**config.mk**
```make
export PLATFORM = ihp-sg13g2
export DESIGN_NAME = mem_access_unit_flat
export DESIGN_NICKNAME = d
export VERILOG_FILES = /design/src/rtl/mem_pkg.sv /design/src/rtl/mem_access_unit_if.sv /design/src/rtl/mem_lane_fmt.sv /design/src/rtl/mem_access_unit.sv /design/src/flat_wrapper.sv
export SDC_FILE = /design/constraint.sdc
export NUM_CORES = 1
export LEC_CHECK = 0
export ABC_CLOCK_PERIOD_IN_PS = 4850
export BUFFER_PORTS_ARGS = -buffer_cell sg13g2_buf_4
export CORE_AREA = 20 20 164 167
export CTS_BUF_LIST = sg13g2_buf_8 sg13g2_buf_16
export DETAILED_ROUTE_END_ITERATION = 10
export DIE_AREA = 0 0 184 187
export GPL_TIMING_DRIVEN = 0
export PLACE_DENSITY = 0.85
export SETUP_SLACK_MARGIN = 0.02
export SLEW_MARGIN = 20
export SYNTH_ARGS = -nofsm -noshare
export SYNTH_HDL_FRONTEND = slang
export SYNTH_SLANG_ARGS = --single-unit
```
**constraint.sdc**
```tcl
create_clock -name clk -period 4.85 [get_ports clk]
set_input_delay 0.2425 -clock clk [delete_from_list [all_inputs] [get_ports clk]]
set_output_delay 0.2425 -clock clk [all_outputs]
set_load 0.1 [all_outputs]
```
**src/rtl/mem_pkg.sv**
```systemverilog
// rtl/mem_pkg.sv - shared encodings for the load/store stage
package mem_pkg;

  localparam logic [1:0] SZ_B = 2'd0;
  localparam logic [1:0] SZ_H = 2'd1;
  localparam logic [1:0] SZ_W = 2'd2;
  localparam logic [1:0] SZ_D = 2'd3;

  localparam logic [1:0] EXC_NONE     = 2'd0;
  localparam logic [1:0] EXC_MISALIGN = 2'd1;
  localparam logic [1:0] EXC_BUSERR   = 2'd2;
  localparam logic [1:0] EXC_TIMEOUT  = 2'd3;

  localparam logic MEMREQ_READ  = 1'b0;
  localparam logic MEMREQ_WRITE = 1'b1;

  typedef enum logic [1:0] {
    ST_IDLE = 2'd0,
    ST_REQ  = 2'd1,
    ST_RESP = 2'd2,
    ST_DONE = 2'd3
  } mem_state_e;

  // Natural alignment; a doubleword also faults on a 32-bit datapath.
  function automatic logic addr_misaligned(input logic [1:0] size,
                                           input logic [2:0] addr_lo,
                                           input logic       xlen64);
    logic bad;
    case (size)
      SZ_B:    bad = 1'b0;
      SZ_H:    bad = addr_lo[0];
      SZ_W:    bad = |addr_lo[1:0];
      default: bad = (|addr_lo) || !xlen64;
    endcase
    return bad;
  endfunction

endpackage

```
**src/rtl/mem_access_unit_if.sv**
```systemverilog
// rtl/mem_access_unit_if.sv - op, result and data-bus signals of the load/store stage
interface mem_access_unit_if #(
  parameter int XLEN  = 32,
  parameter int TAG_W = 5
);
  logic              in_valid;
  logic              in_ready;
  logic              in_is_load;
  logic              in_is_store;
  logic [1:0]        in_size;
  logic              in_unsigned;
  logic [XLEN-1:0]   in_addr;
  logic [XLEN-1:0]   in_wdata;
  logic [TAG_W-1:0]  in_tag;

  logic              out_valid;
  logic              out_ready;
  logic [XLEN-1:0]   out_result;
  logic [TAG_W-1:0]  out_tag;
  logic              out_exc;
  logic [1:0]        out_exc_code;

  logic              bus_req_valid;
  logic              bus_req_ready;
  logic              bus_mode;
  logic [XLEN-1:0]   bus_addr;
  logic [XLEN-1:0]   bus_wdata;
  logic [XLEN/8-1:0] bus_wstrb;
  logic              bus_resp_valid;
  logic [XLEN-1:0]   bus_resp_data;
  logic              bus_resp_err;

  modport slave (
    input  in_valid, in_is_load, in_is_store, in_size, in_unsigned, in_addr, in_wdata, in_tag,
    input  out_ready, bus_req_ready, bus_resp_valid, bus_resp_data, bus_resp_err,
    output in_ready, out_valid, out_result, out_tag, out_exc, out_exc_code,
    output bus_req_valid, bus_mode, bus_addr, bus_wdata, bus_wstrb
  );

  modport master (
    output in_valid, in_is_load, in_is_store, in_size, in_unsigned, in_addr, in_wdata, in_tag,
    output out_ready, bus_req_ready, bus_resp_valid, bus_resp_data, bus_resp_err,
    input  in_ready, out_valid, out_result, out_tag, out_exc, out_exc_code,
    input  bus_req_valid, bus_mode, bus_addr, bus_wdata, bus_wstrb
  );

endinterface

```
**src/rtl/mem_lane_fmt.sv**
```systemverilog
// rtl/mem_lane_fmt.sv - store lane/strobe placement and load field extract/extend
module mem_lane_fmt
  import mem_pkg::*;
#(
  parameter  int XLEN  = 32,
  localparam int NB    = XLEN / 8,
  localparam int OFF_W = $clog2(NB)
) (
  input  logic [1:0]       st_size,
  input  logic [OFF_W-1:0] st_off,
  input  logic [XLEN-1:0]  st_src,
  output logic [XLEN-1:0]  st_data,
  output logic [NB-1:0]    st_strb,
  input  logic [1:0]       ld_size,
  input  logic [OFF_W-1:0] ld_off,
  input  logic             ld_unsigned,
  input  logic [XLEN-1:0]  ld_raw,
  output logic [XLEN-1:0]  ld_data
);

  function automatic logic [NB-1:0] size_lanes(input logic [1:0] size);
    logic [NB-1:0] m;
    m = '0;
    for (int i = 0; i < NB; i++) begin
      if (i < (1 << size)) m[i] = 1'b1;
    end
    return m;
  endfunction

  logic [NB-1:0]   ld_lanes;
  logic [XLEN-1:0] st_shift;
  logic [XLEN-1:0] ld_shift;
  logic [XLEN-1:0] ld_mask;
  logic            ld_sign;

  always_comb begin
    st_strb  = size_lanes(st_size) << st_off;
    st_shift = st_src << {st_off, 3'b000};
    ld_shift = ld_raw >> {ld_off, 3'b000};
    ld_lanes = size_lanes(ld_size);
    st_data  = '0;
    ld_mask  = '0;
    // Lanes outside the strobe go out as zero so the bus never sees stale rs2 bytes.
    for (int i = 0; i < NB; i++) begin
      st_data[8*i +: 8] = st_strb[i] ? st_shift[8*i +: 8] : 8'h00;
      ld_mask[8*i +: 8] = {8{ld_lanes[i]}};
    end
    case (ld_size)
      SZ_B:    ld_sign = ld_shift[7];
      SZ_H:    ld_sign = ld_shift[15];
      SZ_W:    ld_sign = ld_shift[31];
      default: ld_sign = ld_shift[XLEN-1];
    endcase
    ld_data = (ld_shift & ld_mask) | ((ld_sign && !ld_unsigned) ? ~ld_mask : '0);
  end

endmodule

```
**src/rtl/mem_access_unit.sv**
```systemverilog
// rtl/mem_access_unit.sv - load/store stage issuing one aligned bus word per op
module mem_access_unit
  import mem_pkg::*;
#(
  parameter int XLEN    = 32,
  parameter int TAG_W   = 5,
  parameter int TIMEOUT = 255
) (
  input logic              clk,
  input logic              rst,
  mem_access_unit_if.slave io
);

  localparam int NB    = XLEN / 8;
  localparam int OFF_W = $clog2(NB);
  localparam int TMO_W = (TIMEOUT < 2) ? 1 : $clog2(TIMEOUT + 1);

  mem_state_e       state;
  mem_state_e       state_nxt;

  logic             op_load;
  logic             op_unsigned;
  logic [1:0]       op_size;
  logic [OFF_W-1:0] op_off;
  logic [TAG_W-1:0] tag_q;
  logic [TMO_W-1:0] tmo_cnt;
  logic [XLEN-1:0]  bus_addr_q;
  logic [XLEN-1:0]  bus_wdata_q;
  logic [NB-1:0]    bus_wstrb_q;
  logic             bus_mode_q;
  logic [XLEN-1:0]  out_result_q;
  logic [1:0]       exc_code_q;

  logic             accept;
  logic             is_mem;
  logic             misaligned;
  logic             tmo_hit;
  logic             resp_take;
  logic             tmo_take;
  logic [XLEN-1:0]  st_data;
  logic [NB-1:0]    st_strb;
  logic [XLEN-1:0]  ld_data;

  mem_lane_fmt #(.XLEN(XLEN)) u_lane_fmt (
    .st_size     (io.in_size),
    .st_off      (io.in_addr[OFF_W-1:0]),
    .st_src      (io.in_wdata),
    .st_data     (st_data),
    .st_strb     (st_strb),
    .ld_size     (op_size),
    .ld_off      (op_off),
    .ld_unsigned (op_unsigned),
    .ld_raw      (io.bus_resp_data),
    .ld_data     (ld_data)
  );

  assign accept     = io.in_valid && (state == ST_IDLE);
  assign is_mem     = io.in_is_load || io.in_is_store;
  assign misaligned = addr_misaligned(io.in_size, io.in_addr[2:0], XLEN == 64);
  // ">=" keeps the limit effective if the request is taken on the limit cycle.
  assign tmo_hit    = (TIMEOUT != 0) && (tmo_cnt >= TMO_W'(TIMEOUT - 1));
  assign resp_take  = (state == ST_RESP) && io.bus_resp_valid;
  assign tmo_take   = tmo_hit && (((state == ST_REQ) && !io.bus_req_ready) ||
                                  ((state == ST_RESP) && !io.bus_resp_valid));

  always_ff @(posedge clk or posedge rst) begin
    if (rst) state <= ST_IDLE;
    else     state <= state_nxt;
  end

  always_comb begin
    state_nxt = state;
    case (state)
      ST_IDLE: if (accept) state_nxt = (is_mem && !misaligned) ? ST_REQ : ST_DONE;
      ST_REQ: begin
        if (io.bus_req_ready) state_nxt = ST_RESP;
        else if (tmo_take)    state_nxt = ST_DONE;
      end
      ST_RESP: if (resp_take || tmo_take) state_nxt = ST_DONE;
      ST_DONE: if (io.out_ready) state_nxt = ST_IDLE;
      default: state_nxt = ST_IDLE;
    endcase
  end

  always_comb begin
    io.in_ready      = (state == ST_IDLE);
    io.out_valid     = (state == ST_DONE);
    io.bus_req_valid = (state == ST_REQ);
    io.out_exc       = (state == ST_DONE) && (exc_code_q != EXC_NONE);
    io.out_exc_code  = exc_code_q;
    io.out_result    = out_result_q;
    io.out_tag       = tag_q;
    io.bus_mode      = bus_mode_q;
    io.bus_addr      = bus_addr_q;
    io.bus_wdata     = bus_wdata_q;
    io.bus_wstrb     = bus_wstrb_q;
  end

  always_ff @(posedge clk or posedge rst) begin
    if (rst) begin
      op_load      <= 1'b0;
      op_unsigned  <= 1'b0;
      op_size      <= SZ_B;
      op_off       <= '0;
      tag_q        <= '0;
      tmo_cnt      <= '0;
      bus_addr_q   <= '0;
      bus_wdata_q  <= '0;
      bus_wstrb_q  <= '0;
      bus_mode_q   <= MEMREQ_READ;
      out_result_q <= '0;
      exc_code_q   <= EXC_NONE;
    end else if (accept) begin
      op_load      <= io.in_is_load;
      op_unsigned  <= io.in_unsigned;
      op_size      <= io.in_size;
      op_off       <= io.in_addr[OFF_W-1:0];
      tag_q        <= io.in_tag;
      tmo_cnt      <= '0;
      out_result_q <= '0;
      exc_code_q   <= (is_mem && misaligned) ? EXC_MISALIGN : EXC_NONE;
      if (is_mem && !misaligned) begin
        bus_mode_q  <= io.in_is_store ? MEMREQ_WRITE : MEMREQ_READ;
        bus_addr_q  <= io.in_addr & ~XLEN'(NB - 1);
        bus_wdata_q <= io.in_is_store ? st_data : '0;
        bus_wstrb_q <= io.in_is_store ? st_strb : '0;
      end
    end else if ((state == ST_REQ) || (state == ST_RESP)) begin
      tmo_cnt <= tmo_cnt + TMO_W'(1);
      if (resp_take) begin
        exc_code_q   <= io.bus_resp_err ? EXC_BUSERR : EXC_NONE;
        out_result_q <= (op_load && !io.bus_resp_err) ? ld_data : '0;
      end else if (tmo_take) begin
        exc_code_q   <= EXC_TIMEOUT;
        out_result_q <= '0;
      end
    end
  end

endmodule
```
**src/flat_wrapper.sv**
```systemverilog
// flat-port wrapper written by rule: the top's interface ports become plain ports
module mem_access_unit_flat import mem_pkg::*;
#(
  parameter int XLEN    = 32,
  parameter int TAG_W   = 5,
  parameter int TIMEOUT = 255
)
  (clk, rst, io_in_valid, io_in_is_load, io_in_is_store, io_in_size, io_in_unsigned, io_in_addr, io_in_wdata, io_in_tag, io_out_ready, io_bus_req_ready, io_bus_resp_valid, io_bus_resp_data, io_bus_resp_err, io_in_ready, io_out_valid, io_out_result, io_out_tag, io_out_exc, io_out_exc_code, io_bus_req_valid, io_bus_mode, io_bus_addr, io_bus_wdata, io_bus_wstrb);
  mem_access_unit_if #(.XLEN(XLEN), .TAG_W(TAG_W)) io_i ();
  input logic clk;
  input logic rst;
  input wire logic [$bits(io_i.in_valid)-1:0] io_in_valid;
  input wire logic [$bits(io_i.in_is_load)-1:0] io_in_is_load;
  input wire logic [$bits(io_i.in_is_store)-1:0] io_in_is_store;
  input wire logic [$bits(io_i.in_size)-1:0] io_in_size;
  input wire logic [$bits(io_i.in_unsigned)-1:0] io_in_unsigned;
  input wire logic [$bits(io_i.in_addr)-1:0] io_in_addr;
  input wire logic [$bits(io_i.in_wdata)-1:0] io_in_wdata;
  input wire logic [$bits(io_i.in_tag)-1:0] io_in_tag;
  input wire logic [$bits(io_i.out_ready)-1:0] io_out_ready;
  input wire logic [$bits(io_i.bus_req_ready)-1:0] io_bus_req_ready;
  input wire logic [$bits(io_i.bus_resp_valid)-1:0] io_bus_resp_valid;
  input wire logic [$bits(io_i.bus_resp_data)-1:0] io_bus_resp_data;
  input wire logic [$bits(io_i.bus_resp_err)-1:0] io_bus_resp_err;
  output wire logic [$bits(io_i.in_ready)-1:0] io_in_ready;
  output wire logic [$bits(io_i.out_valid)-1:0] io_out_valid;
  output wire logic [$bits(io_i.out_result)-1:0] io_out_result;
  output wire logic [$bits(io_i.out_tag)-1:0] io_out_tag;
  output wire logic [$bits(io_i.out_exc)-1:0] io_out_exc;
  output wire logic [$bits(io_i.out_exc_code)-1:0] io_out_exc_code;
  output wire logic [$bits(io_i.bus_req_valid)-1:0] io_bus_req_valid;
  output wire logic [$bits(io_i.bus_mode)-1:0] io_bus_mode;
  output wire logic [$bits(io_i.bus_addr)-1:0] io_bus_addr;
  output wire logic [$bits(io_i.bus_wdata)-1:0] io_bus_wdata;
  output wire logic [$bits(io_i.bus_wstrb)-1:0] io_bus_wstrb;
  assign io_i.in_valid = io_in_valid;
  assign io_i.in_is_load = io_in_is_load;
  assign io_i.in_is_store = io_in_is_store;
  assign io_i.in_size = io_in_size;
  assign io_i.in_unsigned = io_in_unsigned;
  assign io_i.in_addr = io_in_addr;
  assign io_i.in_wdata = io_in_wdata;
  assign io_i.in_tag = io_in_tag;
  assign io_i.out_ready = io_out_ready;
  assign io_i.bus_req_ready = io_bus_req_ready;
  assign io_i.bus_resp_valid = io_bus_resp_valid;
  assign io_i.bus_resp_data = io_bus_resp_data;
  assign io_i.bus_resp_err = io_bus_resp_err;
  assign io_in_ready = io_i.in_ready;
  assign io_out_valid = io_i.out_valid;
  assign io_out_result = io_i.out_result;
  assign io_out_tag = io_i.out_tag;
  assign io_out_exc = io_i.out_exc;
  assign io_out_exc_code = io_i.out_exc_code;
  assign io_bus_req_valid = io_i.bus_req_valid;
  assign io_bus_mode = io_i.bus_mode;
  assign io_bus_addr = io_i.bus_addr;
  assign io_bus_wdata = io_i.bus_wdata;
  assign io_bus_wstrb = io_i.bus_wstrb;
  mem_access_unit #(.XLEN(XLEN), .TAG_W(TAG_W), .TIMEOUT(TIMEOUT)) u_core (.clk(clk), .rst(rst), .io(io_i));
endmodule
```
==> results of run 1 <==
[layout make-up]
class / count / area [um2]
timing repair buffer: 274 / 3570
tie: 2 / 14.5
clock inverter: 6 / 32.7
inverter: 37 / 207
sequential: 122 / 5980
fill: 756 / 4360
buffer: 48 / 679
multi-input combinational: 397 / 4270
clock buffer: 49 / 1500
[cell families (layout without fill, tap and decap cells)]
logic type / after synthesis / after routing / synth area share [%]
xor gates and xnor gates: 5 / 5 / 0.652
buffers and inverters: 85 / 414 / 7.95
muxes: 70 / 70 / 11.4
other: 1 / 2 / 0.0652
AOI/OAI and AO/OA: 155 / 155 / 13.4
DFF: 122 / 122 / 53.7
and+or+nand+nor: 167 / 167 / 12.8
[flip-flops by register name (all words and copies together) (netlist names)]
register and count:
u_core.io.bus_addr 30, u_core.io.bus_mode 1, u_core.io.bus_wdata 32, u_core.io.bus_wstrb 4
u_core.io.out_exc_code 2, u_core.io.out_result 32, u_core.io.out_tag 5, u_core.op_load 1
u_core.op_off 2, u_core.op_size 2, u_core.op_unsigned 1, u_core.state 2
u_core.tmo_cnt 8
[power groups by stage]
stage / clock (mW) / combinational [mW] / sequential (mW)
6_report: 1.37 / 2.54 / 2.09
5_1_grt: 1.42 / 2.64 / 2.12
4_1_cts: 1.37 / 2.54 / 2.09
3_5_place_dp: 0 / 2.53 / 2.09
3_3_place_gp: 0 / 2.45 / 2.09
2_1_floorplan: 0 / 0.629 / 3.24
[worst paths after layout]
path                               startpoint  slack, ps  cells past startpoint                        to
max                           u_core.state[0]       3140                      7                io_out_exc
min                            io_in_wdata[5]         60                      3    u_core.io.bus_wdata[5]
max reg2reg                   u_core.state[1]       3300                     10  u_core.io.out_result[20]
min reg2reg                u_core.io.bus_mode        280                      2        u_core.io.bus_mode
max in group asynchronous                 rst       3710                      7  u_core.io.out_result[14]
min in group asynchronous                 rst        390                      4      u_core.io.out_tag[3]
[per-layer routing]
metal | up-vias | wire, um | share of wire, % | global-route usage (%)
Metal2 | 2773 | 15400 | 49 | 30.1
Metal3 | 276 | 14500 | 46 | 19.5
Metal5 | - | 116 | 0.37 | 0.0818
Metal1 | 2849 | - | - | -
Metal4 | 10 | 1500 | 4.8 | 0.390
[cell usage after synthesis (all sizes together)]
library cell | instances | area [um2]
nor4 | 1 | 10.9
nand2b | 6 | 54.4
a22oi | 45 | 488
nand2 | 78 | 573
and3 | 1 | 12.7
buf | 48 | 679
a21o | 3 | 38.1
tielo | 1 | 7.26
a21oi | 36 | 327
mux2 | 70 | 1270
xnor2 | 1 | 14.5
o21ai | 71 | 644
dfrbpq | 122 | 5980
inv | 37 | 207
and2 | 4 | 36.3
nand3b | 2 | 25.4
xor2 | 4 | 58.1
nand3 | 14 | 127
or4 | 1 | 14.5
or2 | 2 | 18.1
nor3 | 8 | 94.3
or3 | 4 | 50.8
nor2b | 29 | 263
and4 | 3 | 43.5
nor2 | 14 | 102
[per-stage QoR]
step	hold slack [ps]	area, um2	cells	util, %	power [mW]
floorplan	268	11100	606	-	3.87
global placement	274	14300	824	69.4	4.55
detailed placement	278	14700	880	71.4	4.62
CTS	47.2	16300	935	78.8	6.01
global route	44.9	16300	935	78.8	6.18
finish	64.9	16300	935	78.8	6.00
[worst max-delay path: cells and delay by family, from the launching register on]
kind	cells	cell delay (ps)
flops	1	180
buf+inv	5	670
simple gates	2	250
==> results.json, run 1 <==
{
  "slowest_stage": "dfrbpq_1",
  "critPathMaxStageDelay_ps": 180,
  "irDropWorstVdd_uv": 5140,
  "clock-root-buffer": "buf_8",
  "first_global_vias": 6137,
  "fin_nets": 1044,
  "netlist_area_mm2": 0.0111,
  "yosysSeqAreaShare_pct": 53.7,
  "path_cells": "buf_8, buf_1, buf_1, buf_1, and2_1, nor2b_1, buf_4",
  "clk_latency_ps": 360,
  "grt_max_degree": 17,
  "finalSetupViolations": 0,
  "clk_path_buf_depth": 3,
  "cp.arrival_ps": 1470,
  "ant_nets": 0,
  "slew_headroom_pct": 84.6,
  "gp_congestion": 0.621,
  "io_buffers": 218,
  "tap_cells": 0,
  "tns_ps": 0,
  "finalCriticalPeriod_ps": 1710,
  "drive_gt1_share_pct": 32.6,
  "status": "finished with violations",
  "wl_per_cell_um": 33.7,
  "dieArea_mm2": 0.0344,
  "diodes": 0,
  "critPathCaptureType": "output port",
  "wirelength_um": 31500,
  "numCtsBuffers": 49,
  "routed-via-count": 5908,
  "avgViaCountPerCell": 6.32,
  "synth_warnings": 1,
  "post_cts_resize_count": 0,
  "overflow": 0,
  "syn_avg_cell_area_um2": 18.4,
  "clock.fmax_mhz": 585,
  "cts_sinks": 122,
  "drc": 0,
  "hold_class": "input port to register",
  "firstDrtPassIters": 5,
  "grt_first_pass_wirelength_um": 46300,
  "path_max_fanout": 8,
  "worst_slew_pin_slew_ps": 385,
  "area_growth_pct": 45.9,
  "postCtsSetupRepairBufs": 0,
  "cpMostUsedCell": "buf_1",
  "p_leak_nw": 452,
  "cts_hold_buf": 0,
  "die_h_um": 187,
  "swShare_pct": 39.1,
  "power.internal_mw": 3.66,
  "synth_seq_cells": 122,
  "start_kind": "register",
  "drv_cap": 0,
  "dp_hpwl_um": 24200,
  "place_ws_ps": 3190,
  "core_area_mm2": 0.0206,
  "drt_iter0_drc": 319,
  "hold_viol": 0,
  "required_ps": 4610,
  "initial_core_util_pct": 54.0,
  "rows": 38,
  "fin_skew_ps": 10.6,
  "p_clk_share_pct": 22.8,
  "grt_usage_pct": 12.2,
  "finalCritPeriodShare_pct": 35.2,
  "drv_slew": 0,
  "syn_inst": 605,
  "cts.htree.levels": 5,
  "antenna_found_initial": 0,
  "p_seq_share_pct": 34.9,
  "die_x_um": 184,
  "final_cell_mix": "buf_4 (228), dfrbpq_1 (122), nand2_1 (76)",
  "drv_fanout": 1,
  "tritoncts": "done",
  "p_per_area_mw_per_mm2": 369,
  "clkTransAtPathRegs_ps": 20,
  "io_pins": 225,
  "switchingPower_mw": 2.35,
  "finalWorstSetupSlack_ps": 3140,
  "violations": "fanout limit",
  "crit_type": "register to output port",
  "rsz0062_at_grt": "false",
  "synth_cell_types": 32,
  "final_common_cell": "buf_4",
  "power_frac_comb_pct": 42.3
}
No activity file was read; power rests on OpenSTA's default activity.
==> run 2, diff against run 1 <==
Settings changed: ABC_AREA set to 1, ABC_CLOCK_PERIOD_IN_PS 4850 to 1600, CORE_AREA 20 20 164 167 to 20 20 169 172, DIE_AREA 0 0 184 187 to 0 0 189 192, PLACE_DENSITY 0.85 to 0.81.
Clock period 4.85 ns to 1.6 ns, I/O delays scaled along.
==> run 2 against run 1 <==
  * The run still ends with fanout limit unresolved
  * Synthesized area grew 1.3%
  * Power increased to 3.1 times the previous value
  * Highest routed layer unchanged
  * Hold slack worse by 46 ps
  * Clock skew decreased by 2.9 ps
  * Critical path depth rose by 8
  * Sequential power increased to 3.0 times the previous value
==> results.json, run 2 <==
{
  "finalCriticalPeriod_ps": 1490,
  "worst_slew_pin_slew_ps": 334,
  "placed_cells": 979,
  "totalPowerFinal_mw": 18.5,
  "slew_headroom_pct": 86.7,
  "syn_avg_cell_area_um2": 16.2,
  "overflow": 0,
  "holdWs_ps": 18.4,
  "area_growth_pct": 56.3,
  "wl_per_cell_um": 29.6,
  "critPathCaptureType": "register",
  "rows": 39,
  "die_h_um": 192,
  "firstDrtPassIters": 4,
  "finalSetupViolations": 0,
  "clock-root-buffer": "buf_8",
  "p_leak_nw": 468,
  "final_common_cell": "buf_4",
  "placed_cell_area_mm2": 0.0149,
  "diodes": 0,
  "violations": "fanout limit",
  "routed-via-count": 6316,
  "nFillCells": 806,
  "p_per_area_mw_per_mm2": 1050,
  "antenna_found_initial": 0,
  "fin_nets": 1210,
  "cp.arrival_ps": 1720,
  "synth.most_common_cell": "nand2_1",
  "synth_top_area_share_pct": 53.0,
  "required_ps": 1830,
  "tap_cells": 0,
  "grt_max_degree": 17,
  "finalCritPeriodShare_pct": 93.1,
  "grt_first_pass_wirelength_um": 48800,
  "die_x_um": 189,
  "cts.htree.levels": 5,
  "final_cell_mix": "buf_4 (237), nand2_1 (156), dfrbpq_1 (121)",
  "clock.fmax_mhz": 671,
  "avgViaCountPerCell": 5.74,
  "start_kind": "register",
  "hold_viol": 0,
  "cts_sinks": 122,
  "clk_path_buf_depth": 3,
  "io_buffers": 221,
  "synth_common_cells": "nand2_1 (157), dfrbpq_1 (122), o21ai_1 (117)",
  "finalCoreUtilization_pct": 80.3,
  "hold_class": "input port to register",
  "synth_seq_cells": 122,
  "irDropWorstVdd_uv": 23800,
  "tritoncts": "done",
  "path_max_fanout": 8,
  "core_area_mm2": 0.0219,
  "gp_congestion": 0.599,
  "rsz0062_at_grt": "true",
  "yosys-top-cells-area": "dfrbpq_1 (53%), nand2_1 (10%), o21ai_1 (9.4%)",
  "drv_fanout": 1,
  "dp_hpwl_um": 24000,
  "numCtsBuffers": 49,
  "clkTransAtPathRegs_ps": 20,
  "fin_area_mm2": 0.0176,
  "multiInputGateArea_mm2": 0.00423,
  "dieArea_mm2": 0.0363,
  "drv_slew": 0,
  "ys.flop_type": "dfrbpq_1",
  "initial_core_util_pct": 51.4,
  "drive_gt1_share_pct": 30.1,
  "synth_cell_types": 26,
  "fin_cells": 1101,
  "wirelength_um": 32600,
  "drt_iter0_drc": 369,
  "synth_warnings": 1,
  "syn_inst": 698,
  "drc": 0,
  "clk_latency_ps": 360,
  "netlist_area_mm2": 0.0113,
  "crit_type": "register to register",
  "seq_area_mm2": 0.00598,
  "first_global_vias": 6478,
  "drv_cap": 0,
  "yosysSeqAreaShare_pct": 53.0,
  "status": "finished with violations",
  "fin_skew_ps": 7.62,
  "io_pins": 225,
  "ant_nets": 0,
  "yosys.area.top_type": "dfrbpq_1",
  "grt_usage_pct": 11.9
}
## run 2: cell types whose count changed in the layout (fill, tap and decap cells not counted), sizes merged, moves of 14 or more
cell         before  now
a22oi            45    9
dlygate4sd3       0   67
inv              43   89
mux2             70   44
nand2            78  162
nand2b            6   20
nor2b            29    5
o21ai            71  117
## run 2: routing by layer
| layer | wire [um] | GRT usage, % |
|---|---|---|
| Metal2 | 18300 | 32.3 |
| Metal3 | 13400 | 17.3 |
| Metal4 | 925 | 0.0624 |
| Metal5 | 14 | 0 |
## run 2: worst paths after layout
path | end | startpoint | slack [ps] | cells past startpoint
max in group asynchronous | u_core.io.bus_wdata[13] | rst | 680 | 6
worst max register to register | u_core.io.out_result[27] | u_core.state[1] | 110 | 15
min in group asynchronous | u_core.io.bus_addr[6] | rst | 80 | 3
worst min-delay path | u_core.io.bus_wdata[28] | io_in_wdata[28] | 20 | 5
worst min register to register | u_core.io.bus_wdata[14] | u_core.io.bus_wdata[14] | 290 | 2
worst max-delay path | u_core.io.out_result[27] | u_core.state[1] | 110 | 15
## run 2: worst max-delay path, stage by stage (launching register included)
cell and delay (ps):
dfrbpq_2 210, nor2_2 70, nand2_2 50, buf_8 80
buf_8 80, inv_4 40, a21oi_2 80, nand2_2 90
buf_8 90, buf_4 110, inv_8 30, buf_4 100
buf_4 110, buf_4 120, nand2_1 60, o21ai_1 40
## run 2: logic make-up (layout without fill, tap and decap cells)
family / after synthesis / in the layout / synth area share [%]
mux: 44 / 44 / 7.08
flops: 122 / 122 / 53.0
simple gates: 235 / 235 / 16.5
other cells: 1 / 2 / 0.0644
buf+inv: 126 / 528 / 9.51
compound gates: 170 / 170 / 13.8
## run 2: cell type report
| cell class | instances | share of cell area [%] |
|---|---|---|
| Tie cell | 2 | 0.0824 |
| Sequential cell | 122 | 33.9 |
| Clock inverter | 6 | 0.185 |
| Timing Repair Buffer | 347 | 27.2 |
| Multi-Input combinational cell | 449 | 24.0 |
| Inverter | 83 | 2.78 |
| Buffer | 43 | 3.32 |
| Clock buffer | 49 | 8.53 |
## run 2: through the flow
stage,setup slack [ps],TNS (ps)
floorplan,154,0
finish,110,0
detailed placement,-491,-9110
global route,19.4,0
global placement,-204,-21030
CTS,23.0,0
## run 2: timing repair
action,CTS,global route
endpoints found under the hold margin,71,0
resized for setup,12,9
setup buffers,0,0
endpoints found under the setup margin,27,34
hold buffers,67,0
cloned,0,0
## run 2: report_power, final
group / internal [mW] / switching (mW)
logic: 2.46 / 5.57
registers: 5.81 / 0.484
clock network: 2.97 / 1.22
total: 11.2 / 7.27
==> run 3, diff against run 2 <==
Settings changed: CORE_AREA 20 20 169 172 to 20 20 185 188, DIE_AREA 0 0 189 192 to 0 0 205 208, MAX_ROUTING_LAYER set to Metal4, PLACE_DENSITY 0.81 to 0.68, TNS_END_PERCENT set to 1.
==> run 3 against run 2 <==
  * Critical path depth decreased by 5
  * Cell area increased by 0.27%
  * Critical path type unchanged
  * The run still ends with fanout limit unresolved
  * Critical endpoint is now u_core.io.bus_addr[2]
  * Hold slack improved by 1.1 ps
  * Clock skew decreased by 3.0 ps
  * Die area increased by 18%
  * First-iteration DRC count decreased by 29%
==> results.json, run 3 (same netlist as run 2, synthesis figures left out) <==
{
  "cp-startpoint": "u_core.state[1]",
  "wirelength_um": 31500,
  "core_area_mm2": 0.0268,
  "p_per_area_mw_per_mm2": 1040,
  "routed-via-count": 6135,
  "multiInputGateArea_mm2": 0.00423,
  "final_common_cell": "buf_4",
  "clk_latency_ps": 360,
  "dp_hpwl_um": 24500,
  "switchingPower_mw": 7.15,
  "drv_slew": 0,
  "p_clk_share_pct": 22.6,
  "drive_gt1_share_pct": 30.0,
  "fin_skew_ps": 4.61,
  "numCtsBuffers": 49,
  "power.internal_mw": 11.2,
  "clkTransAtPathRegs_ps": 30,
  "min_to": "u_core.io.bus_wdata[24]",
  "required_ps": 1850,
  "slew_headroom_pct": 88.8,
  "die_h_um": 208,
  "firstDrtPassIters": 4,
  "seq_area_mm2": 0.00598,
  "finalCritPeriodShare_pct": 92.0,
  "p_seq_share_pct": 34.2,
  "grt_first_pass_wirelength_um": 47600,
  "rsz0062_at_grt": "false",
  "clock-root-buffer": "buf_8",
  "holdWs_ps": 19.5,
  "tritoncts": "done",
  "critPathCaptureType": "register",
  "p_leak_nw": 747,
  "status": "finished with violations",
  "finalSetupViolations": 0,
  "r2r_end": "u_core.io.bus_addr[2]",
  "hold_start": "io_in_wdata[24]",
  "grt_max_degree": 17,
  "overflow": 0,
  "worst_slew_pin_slew_ps": 280,
  "drv_cap": 0,
  "swShare_pct": 38.9,
  "clock.fmax_mhz": 679,
  "fin_area_mm2": 0.0177,
  "crit_type": "register to register",
  "drt_iter0_drc": 261,
  "power_frac_comb_pct": 43.2,
  "first_global_vias": 6611,
  "drv_fanout": 1,
  "initial_core_util_pct": 42.1,
  "timing.rr.start": "u_core.state[1]",
  "hold_viol": 0,
  "violations": "fanout limit",
  "postCtsSetupRepairBufs": 0,
  "r2r_setup_slack_ps": 130,
  "totalPowerFinal_mw": 18.4,
  "start_kind": "register",
  "avgViaCountPerCell": 5.56,
  "gp_congestion": 0.758,
  "io_buffers": 221,
  "irDropWorstVdd_uv": 21600,
  "wl_per_cell_um": 28.6,
  "placed_cell_area_mm2": 0.0149,
  "grt_usage_pct": 13.9,
  "cp.arrival_ps": 1720,
  "rows": 43,
  "clk_path_buf_depth": 3,
  "dieArea_mm2": 0.0426,
  "r2r_cells": 10,
  "nFillCells": 1281,
  "antenna_found_initial": 0,
  "tap_cells": 0,
  "hold_class": "input port to register",
  "final_cell_mix": "buf_4 (238), nand2_1 (156), dfrbpq_1 (121)",
  "path_max_fanout": 8,
  "whs_path_depth": 5,
  "fin_nets": 1212,
  "io_pins": 225,
  "cts_sinks": 122,
  "diodes": 0,
  "ant_nets": 0,
  "drc": 0,
  "cts.htree.levels": 5,
  "finalCriticalPeriod_ps": 1470,
  "area_growth_pct": 56.7,
  "die_x_um": 205
}
==> run 3: cell types whose count changed in the layout (fill, tap and decap cells not counted) <==
cell / delta
dlygate4sd3_1: +3
buf_1: -1
buf_2: -1
buf_4: +1
==> run 3: worst max path at each step <==
| stage | end | depth (start not counted) |
|---|---|---|
| after floorplan | u_core.io.bus_addr[2] | 8 |
| after global placement | u_core.io.bus_wdata[14] | 2 |
| after detailed placement | u_core.io.out_result[15] | 15 |
| after CTS | u_core.io.out_result[0] | 11 |
| after global routing | u_core.io.out_result[31] | 15 |
| final | u_core.io.bus_addr[2] | 10 |
==> run 3: final cells by class <==
type                       count  share of cell area, %
buffer                        43                   3.31
clock buffer                  49                   8.51
clock inverter                 6                  0.185
inverter                      83                   2.77
multi-input combinational    449                   23.9
sequential                   122                   33.8
tie                            2                 0.0821
timing repair buffer         349                   27.4
==> run 3: power by group through the flow <==
stage	sequential [mW]	combinational [mW]	clock, mW
after global routing	6.39	8.34	4.37
after floorplan	9.71	2.08	0
after detailed placement	6.29	7.77	0
after CTS	6.28	7.93	4.19
after global placement	6.29	7.59	0
final	6.29	7.94	4.15
==> run 3: through the flow <==
step	utilization [%]	worst slack (ps)	std cells	TNS (ps)
final	66.0	128	1103	0
after global routing	66.0	33.5	1103	0
after CTS	65.9	13.7	1103	0
after detailed placement	55.7	-487	978	-9490
after global placement	54.2	-263	920	-28380
after floorplan	-	154	699	0
==> run 3: what timing repair did <==
item | in CTS | in global routing
hold buffers | 70 | 0
endpoints found under the setup margin | 33 | 34
gates cloned | 0 | 0
gates resized for setup | 11 | 11
endpoints found under the hold margin | 76 | 0
==> run 3: worst max-delay path: stages (launching register included) <==
cell	delay [ps]
dfrbpq_2	200
nor2_2	110
nand2_2	90
nor2_2	70
nor2b_2	130
buf_8	100
buf_8	80
buf_2	150
buf_8	110
buf_2	130
mux2_1	180
==> run 3: routing by layer <==
layer   share of wire (%)  wire, um  global-route usage [%]
Metal5                  0         0                       -
Metal4                3.2      1020                       0
Metal3                 45     14000                    15.8
Metal2                 52     16500                    25.1
